`src/rtl/driver_monitor_pkg.sv`:
```
// -----------------------------------------------------------------------------
// driver_monitor_pkg
// Shared definitions for the driver behaviour monitor:
//   - drv_state_e   : SAFE / WARN / ALERT driver-state encoding
//   - EV_*          : bit positions inside the 4-bit event_code / flags vector
//   - DEF_*         : default thresholds and window sizing
//   - step_down()   : one-level de-escalation of the driver state
//   - abs9()        : magnitude of a 9-bit two's-complement value
// -----------------------------------------------------------------------------
package driver_monitor_pkg;

    typedef enum logic [1:0] {
        ST_SAFE  = 2'd0,
        ST_WARN  = 2'd1,
        ST_ALERT = 2'd2
    } drv_state_e;

    localparam int EV_ACCEL = 0;
    localparam int EV_BRAKE = 1;
    localparam int EV_STEER = 2;
    localparam int EV_JERK  = 3;
    localparam int EV_W     = 4;

    localparam int DEF_ACCEL_TH      = 48;
    localparam int DEF_BRAKE_TH      = 150;
    localparam int DEF_STEER_TH      = 40;
    localparam int DEF_STEER_RATE_TH = 32;
    localparam int DEF_WINDOW        = 64;
    localparam int DEF_WARN_CNT      = 4;
    localparam int DEF_ALERT_CNT     = 8;
    localparam int DEF_CLEAR_WINDOWS = 2;

    // SAFE is the floor: stepping down from SAFE stays SAFE.
    function automatic drv_state_e step_down(input drv_state_e s);
        drv_state_e r;
        case (s)
            ST_ALERT: r = ST_WARN;
            default:  r = ST_SAFE;
        endcase
        return r;
    endfunction

    // Result always fits in 9 unsigned bits; -256 cannot occur for the
    // operands used here (sign-extended bytes and their differences).
    function automatic logic [8:0] abs9(input logic [8:0] v);
        return v[8] ? (~v + 9'd1) : v;
    endfunction

endpackage

```
`src/rtl/dm_event_classifier.sv`:
```
// -----------------------------------------------------------------------------
// dm_event_classifier
// Purely combinational threshold logic for one sensor sample.
// Ports:
//   accel      in  8  signed acceleration
//   steer      in  8  signed steering angle
//   brake      in  8  unsigned brake pressure
//   prev_steer in  8  signed steering angle of the previous sample
//   flags      out 4  {jerk, steer, brake, accel}; jerk is raw (the caller
//                     decides whether a previous sample exists)
// -----------------------------------------------------------------------------
module dm_event_classifier
    import driver_monitor_pkg::*;
#(
    parameter int ACCEL_TH      = DEF_ACCEL_TH,
    parameter int BRAKE_TH      = DEF_BRAKE_TH,
    parameter int STEER_TH      = DEF_STEER_TH,
    parameter int STEER_RATE_TH = DEF_STEER_RATE_TH
) (
    input  logic [7:0]      accel,
    input  logic [7:0]      steer,
    input  logic [7:0]      brake,
    input  logic [7:0]      prev_steer,
    output logic [EV_W-1:0] flags
);

    localparam logic signed [8:0] ACCEL_TH_S   = 9'(ACCEL_TH);
    localparam logic        [8:0] BRAKE_TH_U   = 9'(BRAKE_TH);
    localparam logic        [8:0] STEER_TH_U   = 9'(STEER_TH);
    localparam logic        [8:0] STEER_RATE_U = 9'(STEER_RATE_TH);

    logic signed [8:0] accel_s;
    logic        [8:0] steer_x;
    logic        [8:0] prev_x;
    logic        [8:0] steer_abs;
    logic        [8:0] steer_diff;
    logic        [8:0] diff_abs;

    // Everything is widened to 9 bits so that |-128| = 128 and the full
    // -255..255 steering delta are representable without wrap.
    always_comb begin
        accel_s    = $signed({accel[7], accel});
        steer_x    = {steer[7], steer};
        prev_x     = {prev_steer[7], prev_steer};
        steer_abs  = abs9(steer_x);
        steer_diff = steer_x - prev_x;
        diff_abs   = abs9(steer_diff);

        flags           = '0;
        flags[EV_ACCEL] = (accel_s > ACCEL_TH_S);
        flags[EV_BRAKE] = ({1'b0, brake} >= BRAKE_TH_U);
        flags[EV_STEER] = (steer_abs > STEER_TH_U);
        flags[EV_JERK]  = (diff_abs > STEER_RATE_U);
    end

endmodule

```
`src/rtl/driver_behavior_monitor.sv`:
```
// -----------------------------------------------------------------------------
// driver_behavior_monitor
// Samples accel/steer/brake, flags harsh-driving events, counts them over a
// window of WINDOW samples and maintains a SAFE/WARN/ALERT driver state.
// Optional feature macro: STEER_RATE_CHECK_EN adds the steering-jerk flag
// (event_code[3]); without it that bit is tied 0 and no prev_steer is kept.
// Ports:
//   clk          in   1  clock, rising edge
//   rst          in   1  synchronous reset, active-low
//   sample_en    in   1  accel/steer/brake valid this cycle
//   accel        in   8  signed acceleration
//   steer        in   8  signed steering angle
//   brake        in   8  unsigned brake pressure
//   clear        in   1  synchronous soft clear (same effect as reset)
//   harsh_event  out  1  pulse one cycle after a flagged sample
//   event_code   out  4  {jerk, steer, brake, accel}, 0 when harsh_event=0
//   window_done  out  1  pulse one cycle after the final sample of a window
//   win_count    out  8  event count of the last completed window
//   driver_state out  2  0=SAFE 1=WARN 2=ALERT
//   alert        out  1  driver_state == ALERT
// -----------------------------------------------------------------------------
module driver_behavior_monitor
    import driver_monitor_pkg::*;
#(
    parameter int ACCEL_TH      = DEF_ACCEL_TH,
    parameter int BRAKE_TH      = DEF_BRAKE_TH,
    parameter int STEER_TH      = DEF_STEER_TH,
    parameter int STEER_RATE_TH = DEF_STEER_RATE_TH,
    parameter int WINDOW        = DEF_WINDOW,
    parameter int WARN_CNT      = DEF_WARN_CNT,
    parameter int ALERT_CNT     = DEF_ALERT_CNT,
    parameter int CLEAR_WINDOWS = DEF_CLEAR_WINDOWS
) (
    input  logic       clk,
    input  logic       rst,
    input  logic       sample_en,
    input  logic [7:0] accel,
    input  logic [7:0] steer,
    input  logic [7:0] brake,
    input  logic       clear,
    output logic       harsh_event,
    output logic [3:0] event_code,
    output logic       window_done,
    output logic [7:0] win_count,
    output logic [1:0] driver_state,
    output logic       alert
);

    localparam logic [7:0] WIN_LAST  = 8'(WINDOW - 1);
    localparam logic [7:0] WARN_W    = 8'(WARN_CNT);
    localparam logic [7:0] ALERT_W   = 8'(ALERT_CNT);
    localparam logic [7:0] CLEAR_W   = 8'(CLEAR_WINDOWS);

    // Reset and soft clear have identical effect.
    logic flush;
    assign flush = !rst || clear;

    // ------------------------------------------------------------------
    // Classification
    // ------------------------------------------------------------------
    logic [EV_W-1:0] raw_flags;
    logic [EV_W-1:0] ev_flags;
    logic [7:0]      cls_prev;
    logic            jerk_en;

`ifdef STEER_RATE_CHECK_EN
    logic [7:0] prev_steer_q;
    logic       prev_valid_q;

    // prev_valid_q suppresses the jerk flag on the first sample after
    // reset/clear, when there is no meaningful previous angle.
    always_ff @(posedge clk) begin
        if (flush) begin
            prev_steer_q <= '0;
            prev_valid_q <= 1'b0;
        end else if (sample_en) begin
            prev_steer_q <= steer;
            prev_valid_q <= 1'b1;
        end
    end

    assign cls_prev = prev_steer_q;
    assign jerk_en  = prev_valid_q;
`else
    assign cls_prev = '0;
    assign jerk_en  = 1'b0;
`endif

    dm_event_classifier #(
        .ACCEL_TH      (ACCEL_TH),
        .BRAKE_TH      (BRAKE_TH),
        .STEER_TH      (STEER_TH),
        .STEER_RATE_TH (STEER_RATE_TH)
    ) u_classifier (
        .accel      (accel),
        .steer      (steer),
        .brake      (brake),
        .prev_steer (cls_prev),
        .flags      (raw_flags)
    );

    always_comb begin
        ev_flags          = raw_flags;
        ev_flags[EV_JERK] = raw_flags[EV_JERK] & jerk_en;
    end

    // ------------------------------------------------------------------
    // Window / event counting
    // ------------------------------------------------------------------
    logic       harsh_q,     harsh_d;
    logic [3:0] code_q,      code_d;
    logic       done_q,      done_d;
    logic [7:0] win_count_q, win_count_d;
    logic [7:0] win_cnt_q,   win_cnt_d;
    logic [7:0] ev_cnt_q,    ev_cnt_d;

    logic       hit;
    logic       win_end;
    logic [7:0] ev_total;   // saturating count including the current sample

    always_comb begin
        hit      = sample_en && (ev_flags != '0);
        win_end  = sample_en && (win_cnt_q == WIN_LAST);
        ev_total = ev_cnt_q;
        if (hit && (ev_cnt_q != 8'hFF)) begin
            ev_total = ev_cnt_q + 8'd1;
        end

        harsh_d     = hit;
        code_d      = hit ? ev_flags : 4'd0;
        done_d      = 1'b0;
        win_count_d = win_count_q;
        win_cnt_d   = win_cnt_q;
        ev_cnt_d    = ev_cnt_q;

        if (win_end) begin
            done_d      = 1'b1;
            win_count_d = ev_total;
            win_cnt_d   = '0;
            ev_cnt_d    = '0;
        end else if (sample_en) begin
            win_cnt_d   = win_cnt_q + 8'd1;
            ev_cnt_d    = ev_total;
        end
    end

    always_ff @(posedge clk) begin
        if (flush) begin
            harsh_q     <= 1'b0;
            code_q      <= '0;
            done_q      <= 1'b0;
            win_count_q <= '0;
            win_cnt_q   <= '0;
            ev_cnt_q    <= '0;
        end else begin
            harsh_q     <= harsh_d;
            code_q      <= code_d;
            done_q      <= done_d;
            win_count_q <= win_count_d;
            win_cnt_q   <= win_cnt_d;
            ev_cnt_q    <= ev_cnt_d;
        end
    end

    // ------------------------------------------------------------------
    // Driver-state FSM, advanced only at window end
    // ------------------------------------------------------------------
    drv_state_e state_q, state_d;
    logic [7:0] clean_q, clean_d;

    always_ff @(posedge clk) begin
        if (flush) begin
            state_q <= ST_SAFE;
            clean_q <= '0;
        end else begin
            state_q <= state_d;
            clean_q <= clean_d;
        end
    end

    always_comb begin
        state_d = state_q;
        clean_d = clean_q;
        if (win_end) begin
            if (ev_total >= ALERT_W) begin
                state_d = ST_ALERT;
                clean_d = '0;
            end else if (ev_total >= WARN_W) begin
                // WARN-level windows escalate SAFE but never demote ALERT.
                if (state_q == ST_SAFE) begin
                    state_d = ST_WARN;
                end
                clean_d = '0;
            end else if ((clean_q + 8'd1) >= CLEAR_W) begin
                state_d = step_down(state_q);
                clean_d = '0;
            end else begin
                clean_d = clean_q + 8'd1;
            end
        end
    end

    // ------------------------------------------------------------------
    // Outputs
    // ------------------------------------------------------------------
    assign harsh_event  = harsh_q;
    assign event_code   = code_q;
    assign window_done  = done_q;
    assign win_count    = win_count_q;
    assign driver_state = state_q;
    assign alert        = (state_q == ST_ALERT);

endmodule

```
`config.mk`:
```
export PLATFORM = ihp-sg13g2
export DESIGN_NAME = driver_behavior_monitor
export DESIGN_NICKNAME = d
export VERILOG_FILES = /design/src/rtl/driver_monitor_pkg.sv /design/src/rtl/dm_event_classifier.sv /design/src/rtl/driver_behavior_monitor.sv
export SDC_FILE = /design/constraint.sdc
export NUM_CORES = 1
export LEC_CHECK = 0
export BUFFER_PORTS_ARGS = -buffer_cell sg13g2_buf_2
export CAP_MARGIN = 10
export CORE_MARGIN = 30
export CORE_UTILIZATION = 40
export CTS_CLUSTER_DIAMETER = 40
export DETAILED_ROUTE_END_ITERATION = 12
export PLACE_DENSITY_LB_ADDON = 0.08
export SYNTH_ARGS = -nofsm -noshare
export SYNTH_HDL_FRONTEND = slang
export SYNTH_SLANG_ARGS = --single-unit
```
`constraint.sdc`:
```
create_clock -name clk -period 2.04 [get_ports clk]
set_clock_uncertainty 0.05 [all_clocks]
set_input_delay 0.408 -clock clk [delete_from_list [all_inputs] [get_ports clk]]
set_output_delay 0.408 -clock clk [all_outputs]
set_load 0.02 [all_outputs]
```
Yosys cells after proc, flatten, opt, wreduce, memory -nomap -nowiden
Cells that the tools add are included.

storage, ports and cells
  register bits after elaboration = 39
  bits in latches = 0
  bits in writable memories = 0
  ROM bits = 0
  input port bits = 28
  output and inout bits = 17
  logic and storage cells = 46
  memories = 0

operators by class
  add/subtract/negate cells = 4
  $mul = 0
  div/mod/pow operators = 0
  order comparisons = 6
  equality and inequality tests = 4
  shift-type cells = 0
  muxes and demuxes = 11
  bitwise gates (word level) = 2
  reduce and logical (&&, ||, !) cells = 11

operators with widths
  kind                   number
  $mux W8                4
  $add A8 B1 Y8 const B  3
  $add A9 B1 Y9 const B  1
  $gt A9 B6 Y1 const B   1
  $mux W9                1
  $not A9 Y9             1
  $eq A8 B6 Y1 const B   1
  $ge A8 B2 Y1 const B   1
  $ge A8 B3 Y1 const B   1
  $ge A8 B4 Y1 const B   1
  $ge A8 B8 Y1 const B   1
  $gt A8 B7 Y1 const B   1
  $mux W2                4
  $ne A8 B8 Y1 const B   1
  $reduce_bool A4 Y1     1
  $reduce_or A2 Y1       2
  $logic_and A1 B1 Y1    3
  $ne A3 B2 Y1 const B   1
  $reduce_and A3 Y1      1
  $reduce_bool A3 Y1     1
  $eq A2 B2 Y1 const B   1
  $logic_not A2 Y1       1
  $mux W1                2
  $logic_not A1 Y1       1
  other kinds (2)        2

Longest topological paths before layout
Gate-level depths: netlist of run 1.

  word-level depth = 11
  depth in mapped cells = 8
  mapped depth without buffers = 7

Modules after synthesis
A second synthesis of run 1 with hierarchy kept.

unflattened totals
  cell total of the unflattened synthesis = 248
  area, all modules = 3,732.2 um^2

modules (own cells, without submodules)
  module                   instances  cells an instance  area an instance (um^2)  seq. area each (um^2)
  driver_behavior_monitor  1          162                2,864.9                  1,567.6
  dm_event_classifier      1          86                 867.2                    0.0

Least setup slack after synthesis of run 1
OpenSTA, ideal clock, no wires.

  path kind = input to register
  start = input port steer[4]
  end = register state_q[0], in the netlist driver_state[0]
  library setup time = 138 ps
  arrival = 1,469 ps
  data required time = 1,852 ps
  setup slack = 383 ps
  cell stages on the path = 7
  path buffers = 0
  cell sequence = nor4_1 o21ai_1 a221oi_1 nor4_1 nor2b_1 mux2_1 a221oi_1

on the way
  cells in the longest elaborated chain, start to end = 11
  elaborated cells between the ends (all ways) = 15
  those cells by class = add/sub: 1; order compare: 3; eq/ne: 1; mux: 4; bitwise: 1; reduce/logical: 5

ends and longest elaborated chain
  element                                                 line                                                            RTL
  start: declaration                                      driver_behavior_monitor.sv:38                                   input logic [7:0] steer,
  $not A9 Y9                                              driver_monitor_pkg.sv:46                                        return v[8] ? (~v + 9'd1) : v;
  $add A9 B1 Y9                                           driver_monitor_pkg.sv:46
  $mux W9 (*)                                             driver_monitor_pkg.sv:46
  $gt A9 B6 Y1 (*)                                        dm_event_classifier.sv:52                                       flags[EV_STEER] = (steer_abs > STEER_TH_U);
  $reduce_bool A4 Y1 (*)                                  driver_behavior_monitor.sv:122                                  hit = sample_en && (ev_flags != '0);
  $logic_and A1 B1 Y1 (*)                                 driver_behavior_monitor.sv:122
  $logic_and A1 B1 Y1 (*)                                 driver_behavior_monitor.sv:125                                  if (hit && (ev_cnt_q != 8'hFF)) begin
  $mux W8 (*)                                             driver_behavior_monitor.sv:125
  $ge A8 B4 Y1 or $ge A8 B3 Y1 (tied branches)            driver_behavior_monitor.sv:185, driver_behavior_monitor.sv:188
  $ne A3 B2 Y1 (no line) (tied with other cells)          n/a
  $reduce_and A3 Y1 (no line) or $mux W2 (tied branches)  n/a
  end signal: assignment                                  driver_behavior_monitor.sv:176                                  state_q <= state_d;
  end: declaration                                        driver_behavior_monitor.sv:168                                  drv_state_e state_q, state_d;

Every way passes the cells marked *; elsewhere a longest branch is shown, timed or not.
A chain may end at the register's enable or synchronous reset.

Worst setup path after layout of run 1
  start = input port sample_en
  end = register state_q[0], in the netlist driver_state[0]

on the way
  cells in the longest elaborated chain, start to end = 6
  elaborated cells between the ends (all ways) = 11
  those cells by class = order compare: 2; eq/ne: 1; mux: 3; reduce/logical: 5

ends and longest elaborated chain
  element                                                 line                                                            RTL
  start: declaration                                      driver_behavior_monitor.sv:36                                   input logic sample_en,
  $logic_and A1 B1 Y1                                     driver_behavior_monitor.sv:122
  $logic_and A1 B1 Y1                                     driver_behavior_monitor.sv:125
  $mux W8                                                 driver_behavior_monitor.sv:125
  $ge A8 B4 Y1 or $ge A8 B3 Y1 (tied branches)            driver_behavior_monitor.sv:185, driver_behavior_monitor.sv:188
  $ne A3 B2 Y1 (no line) (tied with other cells)          n/a
  $reduce_and A3 Y1 (no line) or $mux W2 (tied branches)  n/a

Several ways; a longest one is shown, not always the timed one.

==> results.md, run 1 <==
* Post-synthesis sequential area ratio at 57.0%
* Die Y at 143 um
* Startpoint types: primary input
* Hold Path Depth at 2
* Metal2 WL at 3.64 mm
* Die area at 20,400 um2
* Antenna viol nets, final at 0
* Worst path slowest cell: nand4_1
* CTS root buffer: buf_4
* Initial antenna violation count at 0
* Pwr Density at 344 nW/um2
* Antenna Cells at 0
* Hold_sp: win_count[2]$_SDFFE_PP0P_
* Worst path max stage delay at 280 ps
* Worst Hold Path EP: win_count[2]$_SDFFE_PP0P_
* Pre-CTS WS at 166 ps
* VDD IR max at 2.21 mV
* Max-slew violations at 0
* RR Startpoint: win_cnt_q[0]$_SDFFE_PP0P_
* Crit path depth at 8
* Reg2Reg Setup Slack at 450 ps
* Net count, final at 271
* Vias at 1,258
* H-tree depth at 3
* Peak Freq at 0.603 GHz
* Buf/Inv on CP at 1
* Vias in the first global route at 1,257
* Fin cells at 241
* Post-synth top area share at 57.0%
* Unrepaired setup endpoints after global routing: no
* HP Class: flip-flop to flip-flop
* Clock transition at path regs at 40 ps
* Longest Clk Path Bufs at 2
* Crit. End Element: flip-flop
* Placer Congestion at 0.471
* Kind of critical path: primary input to flip-flop
* Most used cell, CP: nand3_1
* Pin count of the biggest net entering global routing at 9
* Fin Setup TNS at 0 ps
* Final core occ at 53.7%
* Cells after DPL at 232
* Final hold violations at 0
* Placeable Area at 6550 um2
* CP max FO at 7
* Ports at 45
* Design area at 3520 um2
* Synthesis Warnings at 1
* Status: finished, final reports clean
* Detailed Routing Iterations Pass 1 at 4
* Clock latency on the worst-skew pair at 220 ps
* Synthesized area at 2750 um2
* Rel. slew slack at 89.2%
* IO buf count at 42
* N_taps at 0
* Dpl hpwl at 4.82 mm
* Final hold slack at 263 ps
* Max-fanout violation count at 0
* GRT Util Overall at 4.02%
* Initial Util at 42.0%
* Count of final setup violators at 0
* CP top delay family: simple AND/OR/NAND/NOR gates
* CP Data Arrival Time at 1690 ps
* Site row count at 21
* Fillers at 397
* Most common cell in the netlist: dfrbpq_1
* Chip Width at 143 um
* Static Leak at 199 nW
* Wire length on Metal3 at 2.03 mm
* Area post-placement at 3390 um2
* Iteration-0 DRC Markers at 43
* GRT overflow at 0
* Pwr Total at 1.21 mW
* Post-route setup slack at 381 ps
* Worst slew pin tran at 270 ps
* WP data required at 2070 ps
* DRC viols at 0
* Netlist cell types at 29
* Wirelength per Cell at 24.0 um
* First-pass GRT wire length at 8.47 mm
* Max_cap viols at 0
* R2R depth at 7
* # Post-CTS Setup Buffers at 0
* TritonCTS clock tree: done
* Clk sinks at 32
* Top cells by count, synth: 32 x dfrbpq_1, 23 x nor2_1, 14 x o21ai_1
* Via-per-instance ratio at 5.22
* Gate Count Post-Synth at 157
* Syn Area/Cell at 17.5 um2
* Share of cells above drive strength 1 at 22.4%
* CTS Hold Buffers Added at 0
* DR WL Metal4 at 113 um
* Top cells by area, synth: dfrbpq_1 57%, nor2_1 6.1%, o21ai_1 4.6%
* Reg2Reg Capture Point: driver_state[0]$_SDFFE_PP0P_
* Tmin final at 1660 ps
* CTS resizes at 0
* Synthesized flop and latch total at 32
* CTS buffer count at 9
* Dominant cell type by area after synthesis: dfrbpq_1
* P&R area growth vs syn at 27.8%
* Final worst-path cycle share at 81.3%
* Worst-path cell chain: buf_2, nand3_1, nor2_2, nand4_1, nor3_2, nand3_1, mux2_1, a221oi_1
* Ys flop type: dfrbpq_1
* Final WL at 5.79 mm
where the power goes:
group / internal (mW) / switching (mW)
clock network: 0.161 / 0.140
logic: 0.0242 / 0.0305
registers: 0.854 / 0.00179
area by class of cell:
type,count,area (um2),area share (%)
Clock buffer,9,131,3.71
Tie cell,33,240,6.81
Multi-Input combinational cell,111,1090,31.1
Timing Repair Buffer,49,448,12.7
Inverter,7,38.1,1.08
Sequential cell,32,1570,44.6
layout by cell type (no fill, tap or decap):
master	netlist	routed
buf_2	1	42
dfrbpq_1	32	32
tiehi	1	32
nor2_1	23	23
o21ai_1	14	14
a21oi_1	10	10
nand2_1	9	9
buf_4	0	9
nand3_1	8	8
xnor2_1	8	8
inv_1	7	7
xor2_1	6	6
buf_1	4	6
nor3_1	5	5
nor4_1	4	4
nand2b_1	4	4
nor2b_1	3	3
and3_1	3	3
or3_1	2	2
a221oi_1	2	2
and2_1	2	2
nor2_2	1	1
nand4_1	1	1
a21o_1	1	1
nand3b_1	1	1
or2_1	1	1
or4_1	1	1
nor3_2	1	1
mux2_1	1	1
tielo	1	1
buf_8	0	1
tightest hold or removal path, stage by stage (launching register included):
cell and delay, ps:
dfrbpq_1 180, nand2_1 30, a21oi_1 60
cells by family after synthesis:
family                    Yosys count  share of synthesized area, %
xor gates and xnor gates           14                          7.38
AOI/OAI and AO/OA                  27                          9.43
DFF                                32                          57.0
and+or+nand+nor                    69                          22.3
other                               2                         0.527
muxes                               1                         0.659
buffers and inverters              12                          2.77
metal layers:
metal | vias up | part of all wire, % | global-route usage, %
Metal3 | 24 | 35 | 4.97
Metal5 | - | 0 | 0
Metal1 | 691 | - | -
Metal2 | 543 | 63 | 11.9
Metal4 | 0 | 2.0 | 0
registers in the layout, summed over array words and instances, names as in the netlist:
signal,cells
window_done,1
clean_q,1
ev_cnt_q,8
win_count,8
event_code,3
harsh_event,1
win_cnt_q,8
driver_state,2
how the worst max path moves through the flow:
stage	startpoint	endpoint	slack, ps
2_1_floorplan	steer[4]	driver_state[0]$_SDFFE_PP0P_	380
3_3_place_gp	sample_en	driver_state[0]$_SDFFE_PP0P_	210
5_1_grt	sample_en	driver_state[0]$_SDFFE_PP0P_	270
4_1_cts	sample_en	driver_state[0]$_SDFFE_PP0P_	400
3_5_place_dp	sample_en	driver_state[0]$_SDFFE_PP0P_	170
6_report	sample_en	driver_state[0]$_SDFFE_PP0P_	380
Power figures use the tool's default switching activity.
==> run 2, diff against run 1 <==
--- a/config.mk
+++ b/config.mk
@@ -5,6 +5,7 @@
 export SDC_FILE = /design/constraint.sdc
 export NUM_CORES = 1
 export LEC_CHECK = 0
+export ABC_AREA = 1
 export BUFFER_PORTS_ARGS = -buffer_cell sg13g2_buf_2
 export CAP_MARGIN = 10
 export CORE_MARGIN = 30
==> constraint.sdc (replaced) <==
create_clock -name clk -period 1.56 [get_ports clk]
set_clock_uncertainty 0.05 [all_clocks]
set_input_delay 0.312 -clock clk [delete_from_list [all_inputs] [get_ports clk]]
set_output_delay 0.312 -clock clk [all_outputs]
set_load 0.02 [all_outputs]
==> results.md, run 2 <==
* Ys flop type: dfrbpq_1
* CTS buffer count at 9 (unchanged)
* Reg2Reg Setup Slack at 190 ps (-260 ps)
* Vias at 1,306 (+3.8%)
* CTS Hold Buffers Added at 0 (unchanged)
* Dominant cell type by area after synthesis: dfrbpq_1
* Placeable Area at 6990 um2 (+6.6%)
* CP Data Arrival Time at 1430 ps (-260 ps)
* Leading cell type in the layout, fill and taps excluded: buf_2
* GRT Util Overall at 3.55% (-0.47 points)
* Final worst-path cycle share at 87.9%
* Vias in the first global route at 1,357 (+8.0%)
* Flop pwr share at 70.6% (about the same)
* Wirelength per Cell at 18.2 um (-24%)
* Most common cell in the netlist: dfrbpq_1
* Detailed Routing Iterations Pass 1 at 4 (unchanged)
* WP data required at 1610 ps (-460 ps)
* # Post-CTS Setup Buffers at 0 (unchanged)
* Clock transition at path regs at 40 ps (about the same)
* Gate Count Post-Synth at 181 (+15%)
* Placer Congestion at 0.546 (+16%)
* Wire length on Metal3 at 2.37 mm (+17%)
* Pin count of the biggest net entering global routing at 9 (unchanged)
* Net count, final at 310 (+14%)
* Iteration-0 DRC Markers at 29 (-33%)
* Sw frac at 14.0% (-0.16 points)
* Longest Clk Path Bufs at 2 (unchanged)
* Via-per-instance ratio at 4.66 (-11%)
* Startpoint types: flip-flop
* Antenna viol nets, final at 0 (unchanged)
* GRT overflow at 0 (unchanged)
* Initial Util at 40.8% (-1.2 points)
* First-pass GRT wire length at 8.06 mm (-4.8%)
* Pwr Density at 428 nW/um2 (+24%)
* VDD IR max at 2.88 mV (+30%)
* Rel. slew slack at 93.3% (+4.0 points)
* Site row count at 22 (+4.8%)
* P_int at 1.36 mW (+31%)
* DR WL Metal4 at 29 um (-74%)
* CP max FO at 4 (-3)
* Top cells by area, synth: dfrbpq_1 55%, nand2_1 6.9%, nor2_1 6.6%
* Netlist cell types at 25 (-14%)
* Initial antenna violation count at 0 (unchanged)
* Combinational Power Share at 4.9% (+0.4 points)
* N_taps at 0 (unchanged)
* Die Y at 144 um (+0.99%)
* Clk sinks at 32 (unchanged)
* Crit. End Element: flip-flop
* P&R area growth vs syn at 30.1%
* Top cells by count, synth: 32 x dfrbpq_1, 27 x nand2_1, 26 x nor2_1
* Max Used Layer: Metal4
* Final core occ at 53.0% (-0.67 points)
* Status: finished, final reports clean
* Peak Freq at 0.729 GHz
* Synthesized flop and latch total at 32 (unchanged)
* Unrepaired setup endpoints after global routing: no
* Antenna Cells at 0 (unchanged)
* Post-synth top area share at 55.1% (-1.9 points)
* TritonCTS clock tree: done
* Max-fanout violation count at 0 (unchanged)
* Max-slew violations at 0 (unchanged)
* Chip Width at 144 um (+0.99%)
* DRC viols at 0 (unchanged)
* Worst slew pin tran at 169 ps (-101 ps)
* Static Leak at 217 nW (+9.6%)
* Count of final setup violators at 0 (unchanged)
* Most frequent cells in the layout: 44 x buf_2, 32 x dfrbpq_1, 32 x tiehi
* Dpl hpwl at 4.31 mm (-11%)
* R2R depth at 12 (+5)
* Final WL at 5.09 mm (-12%)
* IO buf count at 42 (unchanged)
* Synthesized area at 2850 um2 (+3.4%)
* Area post-placement at 3570 um2 (+5.5%)
* CTS resizes at 0 (unchanged)
* Clock network power share at 24.5% (-0.3 points)
* Max_cap viols at 0 (unchanged)
* Metal2 WL at 2.69 mm (-26%)
* Clock latency on the worst-skew pair at 220 ps (about the same)
* Syn Area/Cell at 15.7 um2 (-10%)
* H-tree depth at 3 (unchanged)
* Share of cells above drive strength 1 at 28.2% (+5.8 points)
* Kind of critical path: flip-flop to flip-flop
* CTS root buffer: buf_4
* HP Class: primary input to flip-flop
* Post-synthesis sequential area ratio at 55.1% (-1.9 points)
* Final hold violations at 0 (unchanged)
* Design area at 3700 um2 (+5.3%)
* P_sw at 0.222 mW (+29%)
* Fillers at 420 (+5.8%)
* Tmin final at 1370 ps
* Synthesis Warnings at 1 (unchanged)
* Hold Path Depth at 3 (+1)
* Ports at 45 (unchanged)
* Die area at 20,800 um2 (+2.0%)
## run 2: cell types whose count changed in the layout (fill, tap and decap cells not counted), sizes merged, moves of 5 or more
cell	before	now
buf	58	70
inv	7	23
nand2	9	39
nand3	8	3
nor2	24	29
nor2b	3	9
xnor2	8	2
## run 2: power groups by stage
stage	combinational, mW	sequential [mW]	clock (mW)
3_5_place_dp	0.0770	1.13	0
3_3_place_gp	0.0763	1.13	0
6_report	0.0770	1.12	0.389
4_1_cts	0.0772	1.12	0.408
5_1_grt	0.0883	1.12	0.436
2_1_floorplan	0.0382	1.13	0
## run 2: per-stage QoR
stage | hold WS (ps) | power, mW | setup slack, ps | setup TNS (ps) | cells
2_1_floorplan | 225 | 1.17 | 152 | 0 | 212
3_3_place_gp | 229 | 1.21 | -24.8 | -36.9 | 271
3_5_place_dp | 230 | 1.21 | -30.8 | -48.9 | 271
4_1_cts | 231 | 1.60 | 168 | 0 | 280
5_1_grt | 233 | 1.64 | 48.1 | 0 | 280
6_report | 235 | 1.58 | 188 | 0 | 280
## run 2: final timing paths
| check | start | end |
|---|---|---|
| worst min-delay path | accel[7] | event_code[0]$_SDFF_PP0_ |
| worst min register to register | win_count[0]$_SDFFE_PP0P_ | win_count[0]$_SDFFE_PP0P_ |
| worst max register to register | ev_cnt_q[0]$_SDFFE_PP0P_ | driver_state[0]$_SDFFE_PP0P_ |
| worst max-delay path | ev_cnt_q[0]$_SDFFE_PP0P_ | driver_state[0]$_SDFFE_PP0P_ |
## run 2: worst max-delay path: stages (launching register included)
cell and delay (ps):
dfrbpq_1 210, nand2_2 70, nor3_2 110, nand4_1 140, nand4_1 100, buf_1 100
nand2_2 80, nand2b_1 60, nor2_2 40, nor2b_2 80, nand2_2 70, nand2_1 40
nor2b_2 90
## run 2: layout make-up
cell class	instances	area (um2)	share of cell area [%]
timing repair buffer	61	523	14.1
multi-input combinational	122	1110	30.0
clock buffer	9	131	3.53
inverter	23	132	3.58
sequential	32	1570	42.3
tie	33	240	6.47
## run 2: kinds of logic (layout without fill, tap and decap cells)
group | count (synthesis) | count (layout) | share of synthesized area (%)
flip-flops | 32 | 32 | 55.1
AO/OA/AOI/OAI | 19 | 19 | 6.18
buffers and inverters | 25 | 93 | 5.42
other | 2 | 33 | 0.510
AND/OR/NAND/NOR | 99 | 99 | 30.8
XOR/XNOR | 4 | 4 | 2.04
## run 2: metal layers
layer	global-route usage, %	vias up
Metal1	-	759
Metal2	8.30	535
Metal3	6.11	12
Metal4	0	0
Metal5	0	-
==> run 3, diff against run 2 <==
--- a/config.mk
+++ b/config.mk
@@ -9,7 +9,7 @@
 export BUFFER_PORTS_ARGS = -buffer_cell sg13g2_buf_2
 export CAP_MARGIN = 10
 export CORE_MARGIN = 30
-export CORE_UTILIZATION = 40
+export CORE_UTILIZATION = 45
 export CTS_CLUSTER_DIAMETER = 40
 export DETAILED_ROUTE_END_ITERATION = 12
 export PLACE_DENSITY_LB_ADDON = 0.08
==> results.md, run 3 (synthesis results as in run 2) <==
* Status: finished, final reports clean
* Flop pwr share at 70.4% (-0.2 points)
* Clock latency on the worst-skew pair at 210 ps (about the same)
* Leading cell type in the layout, fill and taps excluded: buf_2
* CTS Hold Buffers Added at 0 (unchanged)
* Metal2 WL at 3.07 mm (+14%)
* Crit. End Element: flip-flop
* Count of final setup violators at 0 (unchanged)
* Final WL at 5.37 mm (+5.5%)
* Clock transition at path regs at 40 ps (about the same)
* DRC viols at 0 (unchanged)
* TritonCTS clock tree: done
* Pre-CTS WS at -32.8 ps (-1.99 ps)
* Die Y at 140 um (-3.3%)
* Chip Width at 140 um (-3.3%)
* Post-route setup slack at 148 ps (-40.7 ps)
* VDD IR max at 3.76 mV (+31%)
* P_sw at 0.227 mW (+2.0%)
* Max-slew violations at 0 (unchanged)
* Placeable Area at 5990 um2 (-14%)
* IO buf count at 42 (unchanged)
* Fin Setup TNS at 0 ps (unchanged)
* Max-fanout violation count at 0 (unchanged)
* Pwr Density at 430 nW/um2 (+0.41%)
* Dpl hpwl at 4.48 mm (+3.9%)
* Max_cap viols at 0 (unchanged)
* DR WL Metal4 at 147 um (+410%)
* Footprint of the multi-input gates at 1110 um2 (unchanged)
* Pin count of the biggest net entering global routing at 9 (unchanged)
* Antenna Cells at 0 (unchanged)
* Most frequent cells in the layout: 45 x buf_2, 32 x dfrbpq_1, 32 x tiehi
* First-pass GRT wire length at 8.49 mm (+5.3%)
* Iteration-0 DRC Markers at 34 (+17%)
* CTS buffer count at 9 (unchanged)
* Tmin final at 1410 ps (+40.7 ps)
* Longest Clk Path Bufs at 2 (unchanged)
* N_taps at 0 (unchanged)
* Rel. slew slack at 91.6% (-1.7 points)
* Peak Freq at 0.708 GHz (-2.9%)
* Vias at 1,267 (-3.0%)
* Sw frac at 14.3% (+0.25 points)
* Worst Setup EP: driver_state[1]$_SDFFE_PP0P_
* Kind of critical path: flip-flop to flip-flop
* Clk sinks at 32 (unchanged)
* Via-per-instance ratio at 4.54 (-2.6%)
* H-tree depth at 3 (unchanged)
* Startpoint types: flip-flop
* Clock network power share at 24.7% (+0.2 points)
* Die area at 19,500 um2 (-6.6%)
* CP Data Arrival Time at 1460 ps (+30 ps)
* CP max FO at 4 (unchanged)
* CTS resizes at 0 (unchanged)
* Vias in the first global route at 1,336 (-1.5%)
* Wirelength per Cell at 19.2 um (+5.9%)
* Worst slew pin tran at 211 ps (+41.8 ps)
* Sequential Area at 1570 um2 (unchanged)
* P_int at 1.36 mW (about the same)
* Pwr Total at 1.59 mW (+0.26%)
* Initial Util at 47.5% (+6.8 points)
* Placer Congestion at 0.531 (-2.7%)
* GRT overflow at 0 (unchanged)
* Final worst-path cycle share at 90.5% (+2.6 points)
* WP data required at 1600 ps (about the same)
* Net count, final at 309 (-0.32%)
* GRT Util Overall at 4.03% (+0.48 points)
* Combinational Power Share at 4.9% (about the same)
* Fillers at 319 (-24%)
* HP Class: primary input to flip-flop
* Initial antenna violation count at 0 (unchanged)
* Final core occ at 61.8% (+8.7 points)
* Antenna viol nets, final at 0 (unchanged)
* Share of cells above drive strength 1 at 28.7% (+0.46 points)
* Site row count at 20 (-9.1%)
* Final hold violations at 0 (unchanged)
* RR Startpoint: ev_cnt_q[0]$_SDFFE_PP0P_
* Reg2Reg Setup Slack at 150 ps (-40 ps)
* Static Leak at 161 nW (-26%)
* CTS root buffer: buf_4
* Ports at 45 (unchanged)
* R2R depth at 13 (+1)
* CP Launch Point: ev_cnt_q[0]$_SDFFE_PP0P_
* Unrepaired setup endpoints after global routing: no
* P&R area growth vs syn at 29.9%
* Reg2Reg Capture Point: driver_state[1]$_SDFFE_PP0P_
* Detailed Routing Iterations Pass 1 at 4 (unchanged)
* Wire length on Metal3 at 2.15 mm (-9.6%)
run 3: cell count changes in the layout (fill, tap and decap cells not counted), sizes merged:
cell	before	now
buf	70	69
run 3: power by group through the flow:
stage	logic (mW)	clock network, mW	registers, mW
after detailed placement	0.0766	0	1.13
final	0.0774	0.393	1.12
after floorplan	0.0382	0	1.13
after CTS	0.0769	0.410	1.12
after global placement	0.0749	0	1.13
after global routing	0.0884	0.439	1.12
run 3: per-stage QoR:
step | hold slack, ps | std cells | cell area [um2]
final | 236 | 279 | 3700
after global routing | 241 | 279 | 3700
after CTS | 226 | 278 | 3690
after detailed placement | 234 | 269 | 3560
after global placement | 231 | 269 | 3560
after floorplan | 225 | 212 | 3070
run 3: critical path, cell delays in order (launching register included):
cell      delay, ps
dfrbpq_1        220
nand2_2          80
nor3_2          110
nand4_1         150
nand4_1         120
buf_1           100
nand2_2          80
nand2b_1         60
nor2_2           40
nor2b_2          90
nand2_2          70
nand2_2          40
nand2_2          40
nor2b_2          50
run 3: what timing repair did:
| action | 4_1_cts | 5_1_grt |
|---|---|---|
| setup buffers | 0 | 1 |
| hold endpoints to repair | 0 | 0 |
| endpoints found under the setup margin | 0 | 1 |
run 3: how the worst min path moves through the flow:
stage / startpoint / endpoint / slack, ps / depth (start not counted)
floorplan: win_cnt_q[6]$_SDFFE_PP0P_ / window_done$_SDFF_PP0_ / 230 / 1
global route: accel[7] / event_code[0]$_SDFF_PP0_ / 240 / 3
finish: accel[7] / event_code[0]$_SDFF_PP0_ / 240 / 3
global placement: win_count[0]$_SDFFE_PP0P_ / win_count[0]$_SDFFE_PP0P_ / 230 / 2
detailed placement: win_count[6]$_SDFFE_PP0P_ / win_count[6]$_SDFFE_PP0P_ / 230 / 2
CTS: accel[7] / event_code[0]$_SDFF_PP0_ / 230 / 3
run 3: layout make-up:
type / count / share of cell area (%)
multi-input combinational: 122 / 30.0
inverter: 23 / 3.58
timing repair buffer: 60 / 14.0
tie: 33 / 6.48
sequential: 32 / 42.4
clock buffer: 9 / 3.53
run 3: per-layer routing:
layer,vias to the layer above,part of all wire (%),track usage (%)
Metal1,756,-,-
Metal2,487,57,10.3
Metal3,24,40,6.25
Metal4,0,2.7,0
Metal5,-,0,0
